<file path="config.mk">
export PLATFORM = asap7
export DESIGN_NAME = light_sequencer
export DESIGN_NICKNAME = d
export VERILOG_FILES = /design/src/rtl/light_pkg.sv /design/src/rtl/lamp_decoder.sv /design/src/rtl/light_sequencer.sv
export SDC_FILE = /design/constraint.sdc
export NUM_CORES = 1
export LEC_CHECK = 0
export BUFFER_PORTS_ARGS = -buffer_cell BUFx3_ASAP7_75t_R
export CORE_UTILIZATION = 50
export CORNER = BC
export DETAILED_ROUTE_END_ITERATION = 6
export PLACE_DENSITY = 0.85
export REMOVE_ABC_BUFFERS = 1
export SKIP_LAST_GASP = 1
export SYNTH_ARGS = -nofsm -noshare
export SYNTH_HDL_FRONTEND = slang
export SYNTH_HIERARCHICAL = 1
export SYNTH_MINIMUM_KEEP_SIZE = 0
export SYNTH_SLANG_ARGS = --single-unit
</file>
<file path="constraint.sdc">
# times in ps, capacitances in fF
create_clock -name clk -period 240 [get_ports clk]
set_clock_uncertainty 5 [all_clocks]
set_input_delay 36 -clock clk [delete_from_list [all_inputs] [get_ports clk]]
set_output_delay 36 -clock clk [all_outputs]
set_load 2 [all_outputs]
</file>
<file path="src/rtl/light_pkg.sv">
// Shared types and constants for the traffic light sequencer.
// Phase codes, FSM states, timer width and default phase durations.
package light_pkg;

  localparam int TIMER_W = 6;

  localparam int RED_TIME_DEF    = 18;
  localparam int GREEN_TIME_DEF  = 15;
  localparam int YELLOW_TIME_DEF = 3;
  localparam int PED_SHORT_DEF   = 5;

  typedef enum logic [1:0] {
    PH_RED    = 2'd0,
    PH_GREEN  = 2'd1,
    PH_YELLOW = 2'd2
  } phase_t;

  typedef enum logic [1:0] {
    ST_IDLE = 2'd0,
    ST_ARM  = 2'd1,
    ST_RUN  = 2'd2
  } state_t;

  function automatic phase_t next_phase(input phase_t p);
    case (p)
      PH_RED:   return PH_GREEN;
      PH_GREEN: return PH_YELLOW;
      default:  return PH_RED;
    endcase
  endfunction

endpackage

</file>
<file path="src/rtl/lamp_decoder.sv">
// Registered one-hot lamp drive from the next-phase value, so the lamps
// switch on the same edge as the phase register.
module lamp_decoder
  import light_pkg::*;
(
  input  logic   clk,
  input  logic   reset,
  input  phase_t phase_nxt,
  output logic   red,
  output logic   yellow,
  output logic   green
);

  always_ff @(posedge clk or posedge reset) begin
    if (reset) begin
      red    <= 1'b1;
      yellow <= 1'b0;
      green  <= 1'b0;
    end else begin
      case (phase_nxt)
        PH_GREEN: begin
          red    <= 1'b0;
          yellow <= 1'b0;
          green  <= 1'b1;
        end
        PH_YELLOW: begin
          red    <= 1'b0;
          yellow <= 1'b1;
          green  <= 1'b0;
        end
        default: begin
          red    <= 1'b1;
          yellow <= 1'b0;
          green  <= 1'b0;
        end
      endcase
    end
  end

endmodule

</file>
<file path="src/rtl/light_sequencer.sv">
// Traffic light phase sequencer driving an external down-counter.
// Optional pedestrian request handling is enabled with `define PED_REQ_EN.
//
// state | meaning
// IDLE  | parked, phase held; enable loads the current phase duration
// ARM   | one cycle while the counter takes the load; counter ignored
// RUN   | waiting for counter_value to reach 0
module light_sequencer
  import light_pkg::*;
#(
  parameter int RED_TIME    = RED_TIME_DEF,
  parameter int GREEN_TIME  = GREEN_TIME_DEF,
  parameter int YELLOW_TIME = YELLOW_TIME_DEF
`ifdef PED_REQ_EN
  , parameter int PED_SHORT = PED_SHORT_DEF
`endif
) (
  input  logic               clk,
  input  logic               reset,
  input  logic               enable,
  input  logic [TIMER_W-1:0] counter_value,
`ifdef PED_REQ_EN
  input  logic               ped_req,
  output logic               walk,
`endif
  output logic [TIMER_W-1:0] timer_value,
  output logic               load,
  output logic               red,
  output logic               yellow,
  output logic               green,
  output logic [1:0]         phase
);

  localparam logic [TIMER_W-1:0] RED_T    = TIMER_W'(RED_TIME);
  localparam logic [TIMER_W-1:0] GREEN_T  = TIMER_W'(GREEN_TIME);
  localparam logic [TIMER_W-1:0] YELLOW_T = TIMER_W'(YELLOW_TIME);

  state_t             state_q, state_d;
  phase_t             phase_q, phase_d;
  logic               load_q, load_d;
  logic [TIMER_W-1:0] tv_q, tv_d;

  function automatic logic [TIMER_W-1:0] phase_dur(input phase_t p);
    case (p)
      PH_GREEN:  return GREEN_T;
      PH_YELLOW: return YELLOW_T;
      default:   return RED_T;
    endcase
  endfunction

`ifdef PED_REQ_EN
  localparam logic [TIMER_W-1:0] PED_T = TIMER_W'(PED_SHORT);

  logic ped_q, ped_d;
  logic short_q, short_d;
  logic walk_q, walk_d;
  logic red_entry;
`endif

  always_ff @(posedge clk or posedge reset) begin
    if (reset) begin
      state_q <= ST_IDLE;
      phase_q <= PH_RED;
      load_q  <= 1'b0;
      tv_q    <= RED_T;
    end else begin
      state_q <= state_d;
      phase_q <= phase_d;
      load_q  <= load_d;
      tv_q    <= tv_d;
    end
  end

  always_comb begin
    state_d = state_q;
    phase_d = phase_q;
    load_d  = 1'b0;
    tv_d    = tv_q;
`ifdef PED_REQ_EN
    short_d = short_q;
`endif
    case (state_q)
      ST_IDLE: begin
        if (enable) begin
          load_d  = 1'b1;
          tv_d    = phase_dur(phase_q);
          state_d = ST_ARM;
        end
      end
      ST_ARM: begin
        state_d = enable ? ST_RUN : ST_IDLE;
      end
      ST_RUN: begin
        if (!enable) begin
          state_d = ST_IDLE;
        end else if (counter_value == '0) begin
          phase_d = next_phase(phase_q);
          load_d  = 1'b1;
          tv_d    = phase_dur(phase_d);
          state_d = ST_ARM;
`ifdef PED_REQ_EN
          short_d = 1'b0;
        end else if (phase_q == PH_GREEN && ped_q && !short_q &&
                     counter_value > PED_T) begin
          // Cut the remaining green short once; phase is unchanged.
          load_d  = 1'b1;
          tv_d    = PED_T;
          state_d = ST_ARM;
          short_d = 1'b1;
`endif
        end
      end
      default: state_d = ST_IDLE;
    endcase
  end

`ifdef PED_REQ_EN
  always_comb begin
    red_entry = (phase_d == PH_RED) && (phase_q != PH_RED);
    ped_d     = (ped_q && !red_entry) || ped_req;
    walk_d    = 1'b0;
    if (red_entry)
      walk_d = ped_q;
    else if (phase_d == PH_RED)
      walk_d = walk_q;
  end

  always_ff @(posedge clk or posedge reset) begin
    if (reset) begin
      ped_q   <= 1'b0;
      short_q <= 1'b0;
      walk_q  <= 1'b0;
    end else begin
      ped_q   <= ped_d;
      short_q <= short_d;
      walk_q  <= walk_d;
    end
  end

  assign walk = walk_q;
`endif

  lamp_decoder u_lamp (
    .clk       (clk),
    .reset     (reset),
    .phase_nxt (phase_d),
    .red       (red),
    .yellow    (yellow),
    .green     (green)
  );

  assign timer_value = tv_q;
  assign load        = load_q;
  assign phase       = phase_q;

endmodule

</file>
# Word-level counts from Yosys, hierarchy flattened
# Cells that the tools add are included.
[op_classes] add_sub_neg=0 reduce_logical=7 shift=0 magnitude_cmp=0 n_bitwise=0 eq_ne=12 div_mod_pow=0 n_mul=0 muxes=25
[op_table] cell="2-to-1 mux 2 bit" n=10
[op_table] cell="one-hot mux 5 bit (2 select lines)" n=2
[op_table] cell="2-to-1 mux 6 bit" n=3
[op_table] cell="one-hot mux 6 bit (2 select lines)" n=1
[op_table] cell="== test 2 x 1 -> 1 bit, second input constant" n=4
[op_table] cell="== test 2 bit, second input constant" n=4
[op_table] cell="zero test 6 bit" n=1
[op_table] cell="2-to-1 mux 1 bit" n=6
[op_table] cell="inequality test 2 bit, second input constant" n=3
[op_table] cell="one-hot mux 2 bit (3 select lines)" n=1
[op_table] cell="zero test 2 bit" n=2
[op_table] cell="one-hot mux 2 bit (2 select lines)" n=1
[op_table] cell="AND reduction 4 bit" n=1
[op_table] cell="inequality test 3 bit, second input constant" n=1
[op_table] cell="one-hot mux 1 bit (2 select lines)" n=1
[op_table] cell="AND reduction 2 bit" n=1
[op_table] cell="nonzero test 2 bit" n=1
[op_table] cell="OR reduction 2 bit" n=1
[totals] mem_bits_rw=0 memories=0 regBits=14 in_bits=9 output_inout_bits=12 latchBits=0 word_cells=51 rom_bits=0

# Logic depth before layout (Yosys ltp)
# Gate-level depths: netlist of run 1.
[depth] depth_word=11 mapped_depth=6 ltp_nobuf=6

# By module
# Netlist of run 1, hierarchy kept.
[modules_own_cells] mod="light_sequencer" cells_each=51 instances=1 seq_area_each_um2=3.033 area_each_um2=6.809
[modules_own_cells] mod="lamp_decoder" cells_each=12 instances=1 seq_area_each_um2=1.137 area_each_um2=1.822

# Least setup slack after synthesis of run 1
# No wires, ideal clock.
[synth_path] path_type="register -> register" from="register state_q[0]" to="register u_lamp.red" slack_ps=60.2 path_stages_with_launch=6 path_buffers=0 period_less_slack_ps=179.8 t_arrival_ps=159.4 setup_time_ps=15.4 t_required_ps=219.6 cell_sequence="DFFASRHQNx1 AND2x2 AND5x2 AND2x2 AO21x1 XNOR2x1"
[synth_between] elab_chain_len=5 word_cells_on_any_way=6 classes_between="3 x eq/ne; 2 x mux; 1 x reduce/logical"
[synth_rtl] element="from (decl)" line="light_sequencer.sv:38" text="state_t state_q, state_d;"
[synth_rtl] element="from (signal assigned)" line="light_sequencer.sv:67" text="state_q <= state_d;"
[synth_rtl] element="== test 2 bit (*)" line="light_sequencer.sv:82" text="case (state_q)"
[synth_rtl] element="2-to-1 mux 2 bit (*)" line="light_sequencer.sv:82"
[synth_rtl] element="via phase_d[0]" line="light_sequencer.sv:39" text="phase_t phase_q, phase_d;"
[synth_rtl] element="== test 2 bit / == test 2 x 1 -> 1 bit (equally long branches)" line="lamp_decoder.sv:20" text="case (phase_nxt)"
[synth_rtl] element="OR reduction 2 bit (no source line) (*)"
[synth_rtl] element="2-to-1 mux 1 bit (*)" line="lamp_decoder.sv:20"
[synth_rtl] element="to (signal assigned)" line="lamp_decoder.sv:16" text="red <= 1'b1;"
[synth_rtl] element="to (signal assigned)" line="lamp_decoder.sv:22" text="red <= 1'b0;"
[synth_rtl] element="to (signal assigned)" line="lamp_decoder.sv:27" text="red <= 1'b0;"
[synth_rtl] element="to (decl)" line="lamp_decoder.sv:9" text="output logic red,"
# The timed path passes the listed nets; every way through them passes the cells marked *.
# A chain may end at the register's enable or synchronous reset.

# Worst setup path after layout of run 1
# Ends and elaborated chain as after synthesis.

==> results summary, run 1 <==
The count of buffers inserted at the top-level ports is 18. The die outline area is 37.87 um^2. In this run the critical register-to-register path is launched from state_q[0]. The average cell area after synthesis came out at 0.1370 um^2. The total CTS buffers came out at 3. The fraction of the cycle the final worst path needs is 78.35%. The top flip-flop cell by instance count after synthesis is DFFASRHQNx1. The overall track demand over capacity in global routing came out at a little over 5%. The DRC violation count after routing came out at 0.

The number of antenna-violating nets in the routed design came out at 0. The worst slew margin relative to its limit is between 80% and 90%. The clock net sink count came out at 11. Summed over all nets, the half-perimeter wirelength after detailed placement is 114.2 um. The ratio of cells with drive above 1 in the final layout is just under 40%. For this design the static power due to leakage is a little under 6 nW. The wire length of the first global-routing pass came out at 232 um. The area of the mapped netlist came out at 8.631 um^2. In the layout the commonest cells are 18 x BUFx3, 14 x INVx1, 12 x TIEHIx1, 11 x DFFASRHQNx1, 6 x NOR2x1. The post-synthesis instance total is 63. The number of H-tree levels is 1.

The required time at the worst-slack endpoint came out at between 200 and 250 ps. The endpoint identified for the worst register-to-register timing path is u_lamp/red. The maximum number of pins on one net before global-route repair is 9. Summing all placed instances gives a cell area of roughly 11 um^2. During synthesis, Yosys emitted a total of 33 warnings. The remaining global-route overflow came out at 0. Row generation in the floorplan step produced 15 rows.

The area growth from synthesis to layout is 35.14%. The width of the die came out at ~6.2 um. For the worst setup path, the data arrival time is 198 ps. The total negative slack for setup checks is 0 ps. The type of the most critical hold path is in -> async. The reported max-cap violation count came out at 0. The total via count after detailed routing came out at ~550. The number of hold violations in the final report is 0. The flow ran to the end, and the final reports show no timing, DRC or antenna violations. The starting density of the core is 51.93%. The time the worst path needs with I/O delays and setup came out at between 150 and 200 ps. The routed wirelength normalized by instance count came out at 1.073 um. Routability-driven placement finished with a final weighted congestion of about 0.49. The via count of the first global-routing pass was around 570. The clock-pin slew on the worst setup and hold paths is 16 ps. The number of cells on the worst reg-to-reg path is 5. The ratio of routed vias to standard cells came out at ~4.5. Once layout is done, the placed cells without fillers occupy 11.66 um^2.

Pin placement for this block handled 21 I/O pins. The most common library cell in the layout ignoring fill and taps is BUFx3. The maximum achievable frequency came out at 5318 MHz.

Setup repair after global routing left no endpoint under its margin. The total of fill cells in the finished design came out at between 100 and 150. TritonCTS built the clock tree. For the pin with the worst max-slew slack, the measured transition is roughly 53 ps. The worst setup path is launched from a register. Clock tree synthesis selected as its root buffer the cell BUFx2.

The total of flip-flops plus latches after synthesis came out at 11. The worst-case IR drop observed on VDD is around 4.2 mV. The proportion of synthesized flip-flops having asynchronous set or reset came out at 100.0%. The total area inside the core boundary comes to about 17 um^2.

The clock passes through at most 2 buffers. The number of antenna cells inserted came out at 0. The first-pass iteration count of the detailed router came out at 2. The total setup violations reported at the end of the flow came out at 0. The count of nets after finishing is slightly above 100. The reg2reg setup slack is 52 ps. The total wire length after detailed routing is about 130 um. The violation count after the first detailed-route iteration came out at 3.

Sequential elements use between 40% and 50% of the synthesized area. The biggest fanout along the worst timing path is 6. The clock latency of the later-clocked register in the worst-skew pair came out at 29 ps.

The worst setup path is captured at a register. The total power per unit cell area came out at between 10,000 and 15,000 nW/um^2. The count of cell types in the netlist came out at 23. The critical path start-end classification is reg -> reg. In this run the vertical extent of the chip is 6.154 um. The final-report max-slew violation count came out at 0.
per-stage QoR:
step	util [%]	instances	power (mW)	worst slack, ps	hold slack [ps]
floorplan	-	70	0.1079	60.24	22.99
global placement	67.98	118	0.1266	57.66	33.03
detailed placement	67.98	118	0.1273	55.61	33.21
CTS	70.18	123	0.1711	52.47	11.74
global route	70.18	123	0.1761	48.35	12.86
finish	70.18	123	0.1707	51.95	12.50
report_power, final:
group	switching [mW]	total (mW)	internal, mW
combinational	0.0263	0.0549	0.0286
clock	0.0226	0.0447	0.0221
sequential	0.00612	0.0711	0.0650
total	0.0550	0.171	0.116
Yosys cell counts (all sizes together), types with 2 or more instances:
cell	instances	area, um^2
AND2	6	0.5832
AO21	4	0.3499
BUF	3	0.2187
DFFASRHQN	11	4.170
INV	16	0.7290
NOR2	6	0.5249
OR4	2	0.2041
TIEHI	2	0.08748
XNOR2	2	0.3353
worst max-delay path, stage by stage, from the launching register on:
cell and delay [ps]:
DFFASRHQNx1 57, AND2x2 19, AND5x2 28, AND2x2 18, AO21x1 24, XNOR2x1 21
worst max path at each step:
stage / cells after the start / to / from
after global routing: 5 / u_lamp/red / state_q[0]
final: 5 / u_lamp/red / state_q[0]
after floorplan: 5 / u_lamp/red / state_q[0]
after global placement: 5 / u_lamp/red / state_q[0]
after detailed placement: 5 / u_lamp/red / state_q[0]
after CTS: 5 / u_lamp/red / state_q[0]
cell families (layout without fill, tap and decap cells):
group	Yosys count	in the layout	synth area share [%]
AOI/OAI and AO/OA	9	9	11.82
xor gates and xnor gates	2	2	3.885
DFF	11	11	48.31
buffers and inverters	19	39	10.98
and+or+nand+nor	19	19	23.48
other	3	13	1.520
layer usage:
layer  track usage, %  routed length [um]  part of all wire, %  up-vias
M1                  -                   -                    -      231
M7                  0                   0                    0        -
M5              2.549                   6                  4.5        0
M3              9.456                  62                   47       27
M4              4.374                  21                   16        4
M2              9.140                  41                   31      286
M6                  0                   0                    0        0
flip-flops by register name, summed over array words and instances, names as in the netlist:
name	count
timer_value	3
phase	2
state_q	2
load	1
u_lamp/green	1
u_lamp/red	1
u_lamp/yellow	1
repair_timing:
item	CTS	global route
endpoints found under the hold margin	2	0
hold buffers	1	0
resized for setup	0	0
endpoints found under the setup margin	0	0
setup buffers	0	0
final cells by class:
class / instances / area, um^2 / area share (%)
timing repair buffer: 19 / 1.648 / 14.13
sequential: 11 / 4.170 / 35.75
inverter: 16 / 0.7290 / 6.250
multi-input combinational: 30 / 3.383 / 29.00
tie: 13 / 0.5686 / 4.875
clock buffer: 4 / 0.2916 / 2.500
tap: 30 / 0.8748 / 7.500
Note: power is estimated with default switching activity, not from simulation.
==> inputs of run 2 (changes only) <==
Clock period 240 ps to 180 ps, I/O delays scaled along.
==> results summary, run 2 (synthesis gave the netlist of run 1 again) <==
The total of fill cells in the finished design came out at 92 (was 103). The clock latency of the later-clocked register in the worst-skew pair is 29 ps (about the same). The biggest fanout along the worst timing path came to 4 (was 6). The static leakage power is 6.044 nW (was 5.845 nW). The reg2reg setup slack is 8 ps (was 52 ps). The number of antenna cells inserted came out at 0 (unchanged). The maximum root-to-sink buffer count came out at 2 (unchanged). The overall track demand over capacity in global routing came out at 5.384% (was 5.113%). The M2 usage in global routing came out at 9.160% (was 9.140%). The critical path's largest stage delay is 44 ps (was 57 ps). The DRC violation count after routing is 0 (unchanged). The width of the die is 6.154 um (unchanged). The time the worst path needs with I/O delays and setup came to 172.3 ps (was 188.0 ps). The startpoint type of the worst setup path was a register (unchanged). Top library cells by usage in the layout, fill and taps aside: 20 x BUFx3, 14 x INVx1, 12 x TIEHIx1, 11 x DFFASRHQNx1, 6 x NOR2x1 (was 18 x BUFx3, 14 x INVx1, 12 x TIEHIx1, 11 x DFFASRHQNx1, 6 x NOR2x1). The half-perimeter wire length of the detailed placement result came out at 126.8 um (was 114.2 um). Cells along the critical path: AND2x2 > AND5x2 > AND2x2 > AO21x1 > XNOR2x1 (unchanged). The vertical die dimension is 6.154 um (unchanged). The wire length of the first global-routing pass was 243 um (was 232 um).

The post-cts resize count came to 0 (unchanged). The maximum achievable frequency came out at 5805 MHz (was 5318 MHz). The ratio of routed vias to standard cells came out at 4.576 (was 4.455).

The root buffer cell is BUFx2 (unchanged). The count of nets after finishing came out at 105 (was 103). The most common library cell in the layout ignoring fill and taps is BUFx3 (unchanged). The number of flip-flops under the largest register name is 3 (unchanged). The routing layer with the top usage in global route was M3 (unchanged). The reported max-cap violation count was 0 (unchanged). The total wire length after detailed routing is 144 um (was 132 um). The total negative slack for setup checks is 0 ps (unchanged). The measured slew at the worst slew-check pin was 51.55 ps (was 52.82 ps). The startpoint of the most critical setup path is state_q[0] (unchanged).

The synthesis-to-layout area growth is 37.17% (was 35.14%). The M4 demand-to-capacity share in global routing came to 3.783% (was 4.374%). The total CTS buffers is 3 (unchanged). The number of hold violations in the final report came out at 0 (unchanged). The via count of the first global-routing pass is 598 (was 565).

The post-placement worst setup slack came out at 11.03 ps (was 55.61 ps). The final-report max-slew violation count came to 0 (unchanged). The total power per unit cell area came out at 19,470 nW/um^2 (was 14,630 nW/um^2).

The launch instance of the worst register-to-register path is state_q[0] (unchanged). The critical path's top delay family is simple AND/OR/NAND/NOR gates (unchanged). The die outline area is 37.87 um^2 (unchanged).

The clock-pin slew on the worst setup and hold paths is 15 ps (was 16 ps). The number of placement rows is 15 (unchanged). The critical path's most frequent cell is AND2x2 (unchanged). The violation count after the first detailed-route iteration came to 4 (was 3). Result of the run: complete, no violations (unchanged).

The CTS tree is done (unchanged). The total via count after detailed routing came to 572 (was 548). The total setup violations reported at the end of the flow came out at 0 (unchanged).

The worst slew margin relative to its limit came out at 83.89% (was 83.49%). The count of buffers inserted at the top-level ports came out at 18 (unchanged). The required time at the worst-slack endpoint came out at 190 ps (was 250 ps). The core region area came to 16.62 um^2 (unchanged).

The type of the most critical hold path is in -> async (unchanged). The routed wirelength normalized by instance count came out at 1.152 um (was 1.073 um). The final weighted congestion of routability-driven global placement came out at 0.4942 (was 0.4895). The critical path start-end classification is reg -> reg (unchanged). The clock net sink count is 11 (unchanged). The number of top-level pins came to 21 (unchanged).

The first-pass iteration count of the detailed router is 2 (unchanged). The remaining global-route overflow is 0 (unchanged). Unrepaired setup endpoints after global routing: false (unchanged). The combined buffer and inverter count along the critical path is 0 (unchanged). The starting density of the core came out at 51.93% (unchanged). The number of cells on the worst reg-to-reg path came out at 5 (unchanged).

The fraction of the cycle the final worst path needs is 95.70% (was 78.35%). The total stage count of the critical path came out at 5 (unchanged). The number of H-tree levels is 1 (unchanged). The maximum number of pins on one net before global-route repair is 9 (unchanged). The data arrival time of the critical path is 182 ps (was 198 ps).

The endpoint kind of the worst setup timing path is a register (unchanged). The ratio of cells with drive above 1 in the final layout came to 41.05% (was 39.78%). The worst vdd rail ir drop came to 4.523 mV (was 4.230 mV). The worst-case setup margin in the final layout is 7.740 ps (was 51.95 ps). The number of antenna-violating nets in the routed design came out at 0 (unchanged). The M3 routing resource usage after global routing is 10.88% (was 9.456%). The cell at the slowest stage of the critical path is DFFASRHQNx1 (unchanged). The capture instance of the worst register-to-register path is u_lamp/red (unchanged). The total setup buffers inserted after CTS came out at 0 (unchanged).
## run 2: cell count changes in the layout (fill, tap and decap cells not counted)
| cell | before | now |
|---|---|---|
| BUFx3 | 18 | 20 |
## run 2: area by class of cell
cell class	instances	area [um^2]	share of cell area (%)
repair buffers	21	1.823	15.39
tie cells	13	0.5686	4.803
inverters	16	0.7290	6.158
multi-input cells	30	3.383	28.57
well taps	30	0.8748	7.389
flip-flops and latches	11	4.170	35.22
clock buffers	4	0.2916	2.463
## run 2: worst max path at each step
stage	endpoint	slack, ps
after detailed placement	u_lamp/red	11
after global placement	u_lamp/red	14
final	u_lamp/red	8
after floorplan	u_lamp/red	0.2
after global routing	u_lamp/red	5
after CTS	u_lamp/red	8
## run 2: repair_timing
action | 4_1_cts | 5_1_grt
hold buffers | 1 | 0
hold endpoints to repair | 3 | 0
setup endpoints to repair | 0 | 0
## run 2: where the power goes
part / internal (mW) / switching [mW]
sequential: 0.0866 / 0.00602
clock: 0.0295 / 0.0296
combinational: 0.0407 / 0.0382
total: 0.157 / 0.0737
## run 2: through the flow
| step | power (mW) | util (%) | area, um^2 | hold slack (ps) | std cells |
|---|---|---|---|---|---|
| floorplan | 0.1438 | - | 8.850 | 13.99 | 70 |
| global placement | 0.1719 | 69.04 | 11.47 | 26.65 | 120 |
| detailed placement | 0.1733 | 69.04 | 11.47 | 28.05 | 120 |
| CTS | 0.2317 | 71.23 | 11.84 | 3.422 | 125 |
| global route | 0.2377 | 71.23 | 11.84 | 3.953 | 125 |
| finish | 0.2305 | 71.23 | 11.84 | 4.317 | 125 |
## run 2: per-layer routing
layer / up-vias / wire (um)
M1: 235 / -
M2: 302 / 43
M3: 29 / 72
M4: 6 / 20
M5: 0 / 7
M6: 0 / 0
M7: - / 0
## run 2: worst register-to-register path, stage by stage (launching register included)
cell and delay [ps]:
DFFASRHQNx1 44, AND2x2 17, AND5x2 29, AND2x2 18, AO21x1 25, XNOR2x1 21
==> inputs of run 3 (changes only) <==
Settings changed: CORE_UTILIZATION 50 to 52, CTS_BUF_LIST set to BUFx8_ASAP7_75t_R, PLACE_DENSITY 0.85 to 0.87, RECOVER_POWER set to 100.
==> results summary, run 3 (synthesis gave the netlist of run 1 again) <==
The maximum root-to-sink buffer count is 2 (unchanged). The total of fill cells in the finished design came to 90 (was 92). The via count of the first global-routing pass is 595 (was 598). The vertical die dimension came out at 6.074 um (was 6.154 um). The ratio of routed vias to standard cells is 4.756 (was 4.576). The post-cts resize count was 0 (unchanged). The number of cells on the worst reg-to-reg path came out at 6 (was 5). The number of top-level pins is 21 (unchanged). The root buffer cell is BUFx8 (was BUFx2). The measured slew at the worst slew-check pin was 52.51 ps (was 51.55 ps). The total via count after detailed routing was 585 (was 572). The width of the die came out at 6.074 um (was 6.154 um). The worst vdd rail ir drop came out at 5.732 mV (was 4.523 mV). The final weighted congestion of routability-driven global placement came to 0.5117 (was 0.4942).

The remaining global-route overflow is 0 (unchanged). The number of antenna-violating nets in the routed design came out at 0 (unchanged). The biggest fanout along the worst timing path is 3 (was 4).

The switching share of power is 27.54% (was 31.99%). The clock net sink count came out at 11 (unchanged). The launch instance of the worst register-to-register path is state_q[0] (unchanged).

The total power per unit cell area came out at 23,270 nW/um^2 (was 19,470 nW/um^2). The internal power of the cells is 199.9 uW (was 156.7 uW). The post-layout utilization of the core is 78.47% (was 71.23%).

The static leakage power came out at 5.925 nW (was 6.044 nW). The number of placed instances with taps included is 118 (was 120). The clock share of power came out at 39.5% (was 25.6%). The startpoint type of the worst setup path was a register (unchanged). The number of H-tree levels is 1 (unchanged).

The overall track demand over capacity in global routing is 5.652% (was 5.384%). The clock latency of the later-clocked register in the worst-skew pair is 32 ps (was 29 ps). The maximum number of pins on one net before global-route repair came out at 9 (unchanged). The final cell count without fillers is 123 (was 125). The violation count after the first detailed-route iteration came out at 4 (unchanged). The reported max-cap violation count is 0 (unchanged). The required time at the worst-slack endpoint came out at 193 ps (was 190 ps).

The type of the most critical hold path is in -> async (unchanged). The relative contribution of combinational cells to total power is 26.7% (was 34.2%). The first-pass iteration count of the detailed router is 3 (was 2).

The die outline area came out at 36.89 um^2 (was 37.87 um^2). The total wire length after detailed routing came to 139 um (was 144 um). The CTS tree is done (unchanged).

The data arrival time of the critical path was 184 ps (was 182 ps). The starting density of the core is 57.14% (was 51.93%). The ratio of cells with drive above 1 in the final layout is 37.89% (was 41.05%). The placed standard-cell area was 11.42 um^2 (was 11.47 um^2).

The synthesis-to-layout area growth is 37.34% (was 37.17%). The time the worst path needs with I/O delays and setup is 170.2 ps (was 172.3 ps). The area of all placed cells without fillers came to 11.85 um^2 (was 11.84 um^2). The half-perimeter wire length of the detailed placement result is 120.6 um (was 126.8 um).

The total setup violations reported at the end of the flow is 0 (unchanged). Result of the run: complete, no violations (unchanged). The routed wirelength normalized by instance count came out at 1.130 um (was 1.152 um). Unrepaired setup endpoints after global routing: false (unchanged). The worst slew margin relative to its limit came to 83.59% (was 83.89%). The total setup buffers inserted after CTS came out at 0 (unchanged). The capture instance of the worst register-to-register path is u_lamp/green (was u_lamp/red). The core region area is 15.10 um^2 (was 16.62 um^2). The number of flip-flops under the largest register name is 3 (unchanged). The worst hold slack is 3.659 ps (was 4.317 ps). The endpoint kind of the worst setup timing path was a register (unchanged). The most common library cell in the layout ignoring fill and taps is INVx1 (was BUFx3). The wire length of the first global-routing pass is 248 um (was 243 um). The reg2reg setup slack came out at 10 ps (was 8 ps).

The final-report max-slew violation count is 0 (unchanged). The clock-pin slew on the worst setup and hold paths is 9 ps (was 15 ps). The net switching power is 75.96 uW (was 73.74 uW). Top library cells by usage in the layout, fill and taps aside: 17 x INVx1, 13 x BUFx2, 12 x TIEHIx1, 11 x DFFASRHQNx1, 8 x BUFx3 (was 20 x BUFx3, 14 x INVx1, 12 x TIEHIx1, 11 x DFFASRHQNx1, 6 x NOR2x1).

The total CTS buffers came out at 3 (unchanged). The maximum achievable frequency came out at 5876 MHz (was 5805 MHz). The count of nets after finishing is 105 (unchanged). The relative contribution of sequential cells to total power came out at 33.8% (was 40.2%). The DRC violation count after routing is 0 (unchanged). The total negative slack for setup checks is 0 ps (unchanged).

The fraction of the cycle the final worst path needs is 94.54% (was 95.70%). The count of buffers inserted at the top-level ports was 18 (unchanged). The number of hold violations in the final report came out at 0 (unchanged). The critical path start-end classification was reg -> reg (unchanged). The number of antenna cells inserted is 0 (unchanged). The number of placement rows is 14 (was 15).
[run 3: stage by stage]
step	setup WS [ps]	power, mW
final	9.822	0.2758
after global routing	5.567	0.2857
after CTS	9.564	0.2828
after detailed placement	11.92	0.1731
after global placement	13.73	0.1719
after floorplan	0.2367	0.1438
[run 3: layout make-up]
class                           count  area, um^2  area share (%)
Sequential cell                    11       4.170           35.18
Multi-Input combinational cell     30       3.383           28.54
Timing Repair Buffer               21       1.648           13.90
Tap cell                           28      0.8165           6.888
Inverter                           16      0.6998           5.904
Tie cell                           13      0.5686           4.797
Clock buffer                        3      0.5249           4.428
Clock inverter                      1     0.04374          0.3690
[run 3: critical path, cell delays in order (launching register included)]
cell,delay (ps)
DFFASRHQNx1,41
AND2x2,16
AND5x2,29
NOR2x1,8
AO21x1,24
INVx1,15
AND2x4,16
[run 3: repair_timing]
action	in CTS	in global routing
endpoints found under the hold margin	4	0
setup endpoints to repair	0	0
hold buffers	1	0
[run 3: per-layer routing]
layer	GRT usage (%)	wire length [um]	vias up
M7	0	0	-
M6	0	0	0
M5	3.883	6	0
M4	4.132	25	6
M3	11.51	67	46
M2	8.513	40	297
M1	-	-	236
[run 3: power groups by stage]
| stage | sequential, mW | clock, mW | combinational [mW] |
|---|---|---|---|
| finish | 0.0931 | 0.109 | 0.0736 |
| global route | 0.0938 | 0.114 | 0.0775 |
| CTS | 0.0934 | 0.110 | 0.0793 |
| detailed placement | 0.0946 | 0 | 0.0785 |
| global placement | 0.0942 | 0 | 0.0776 |
| floorplan | 0.0958 | 0 | 0.0480 |
[run 3: worst max path at each step]
stage / end / from / cells after the start / slack [ps]
2_1_floorplan: u_lamp/red / state_q[0] / 5 / 0.2
3_3_place_gp: u_lamp/red / enable / 6 / 14
3_5_place_dp: u_lamp/red / state_q[0] / 5 / 12
4_1_cts: u_lamp/red / state_q[0] / 5 / 10
5_1_grt: u_lamp/red / state_q[0] / 5 / 6
6_report: u_lamp/green / state_q[0] / 6 / 10
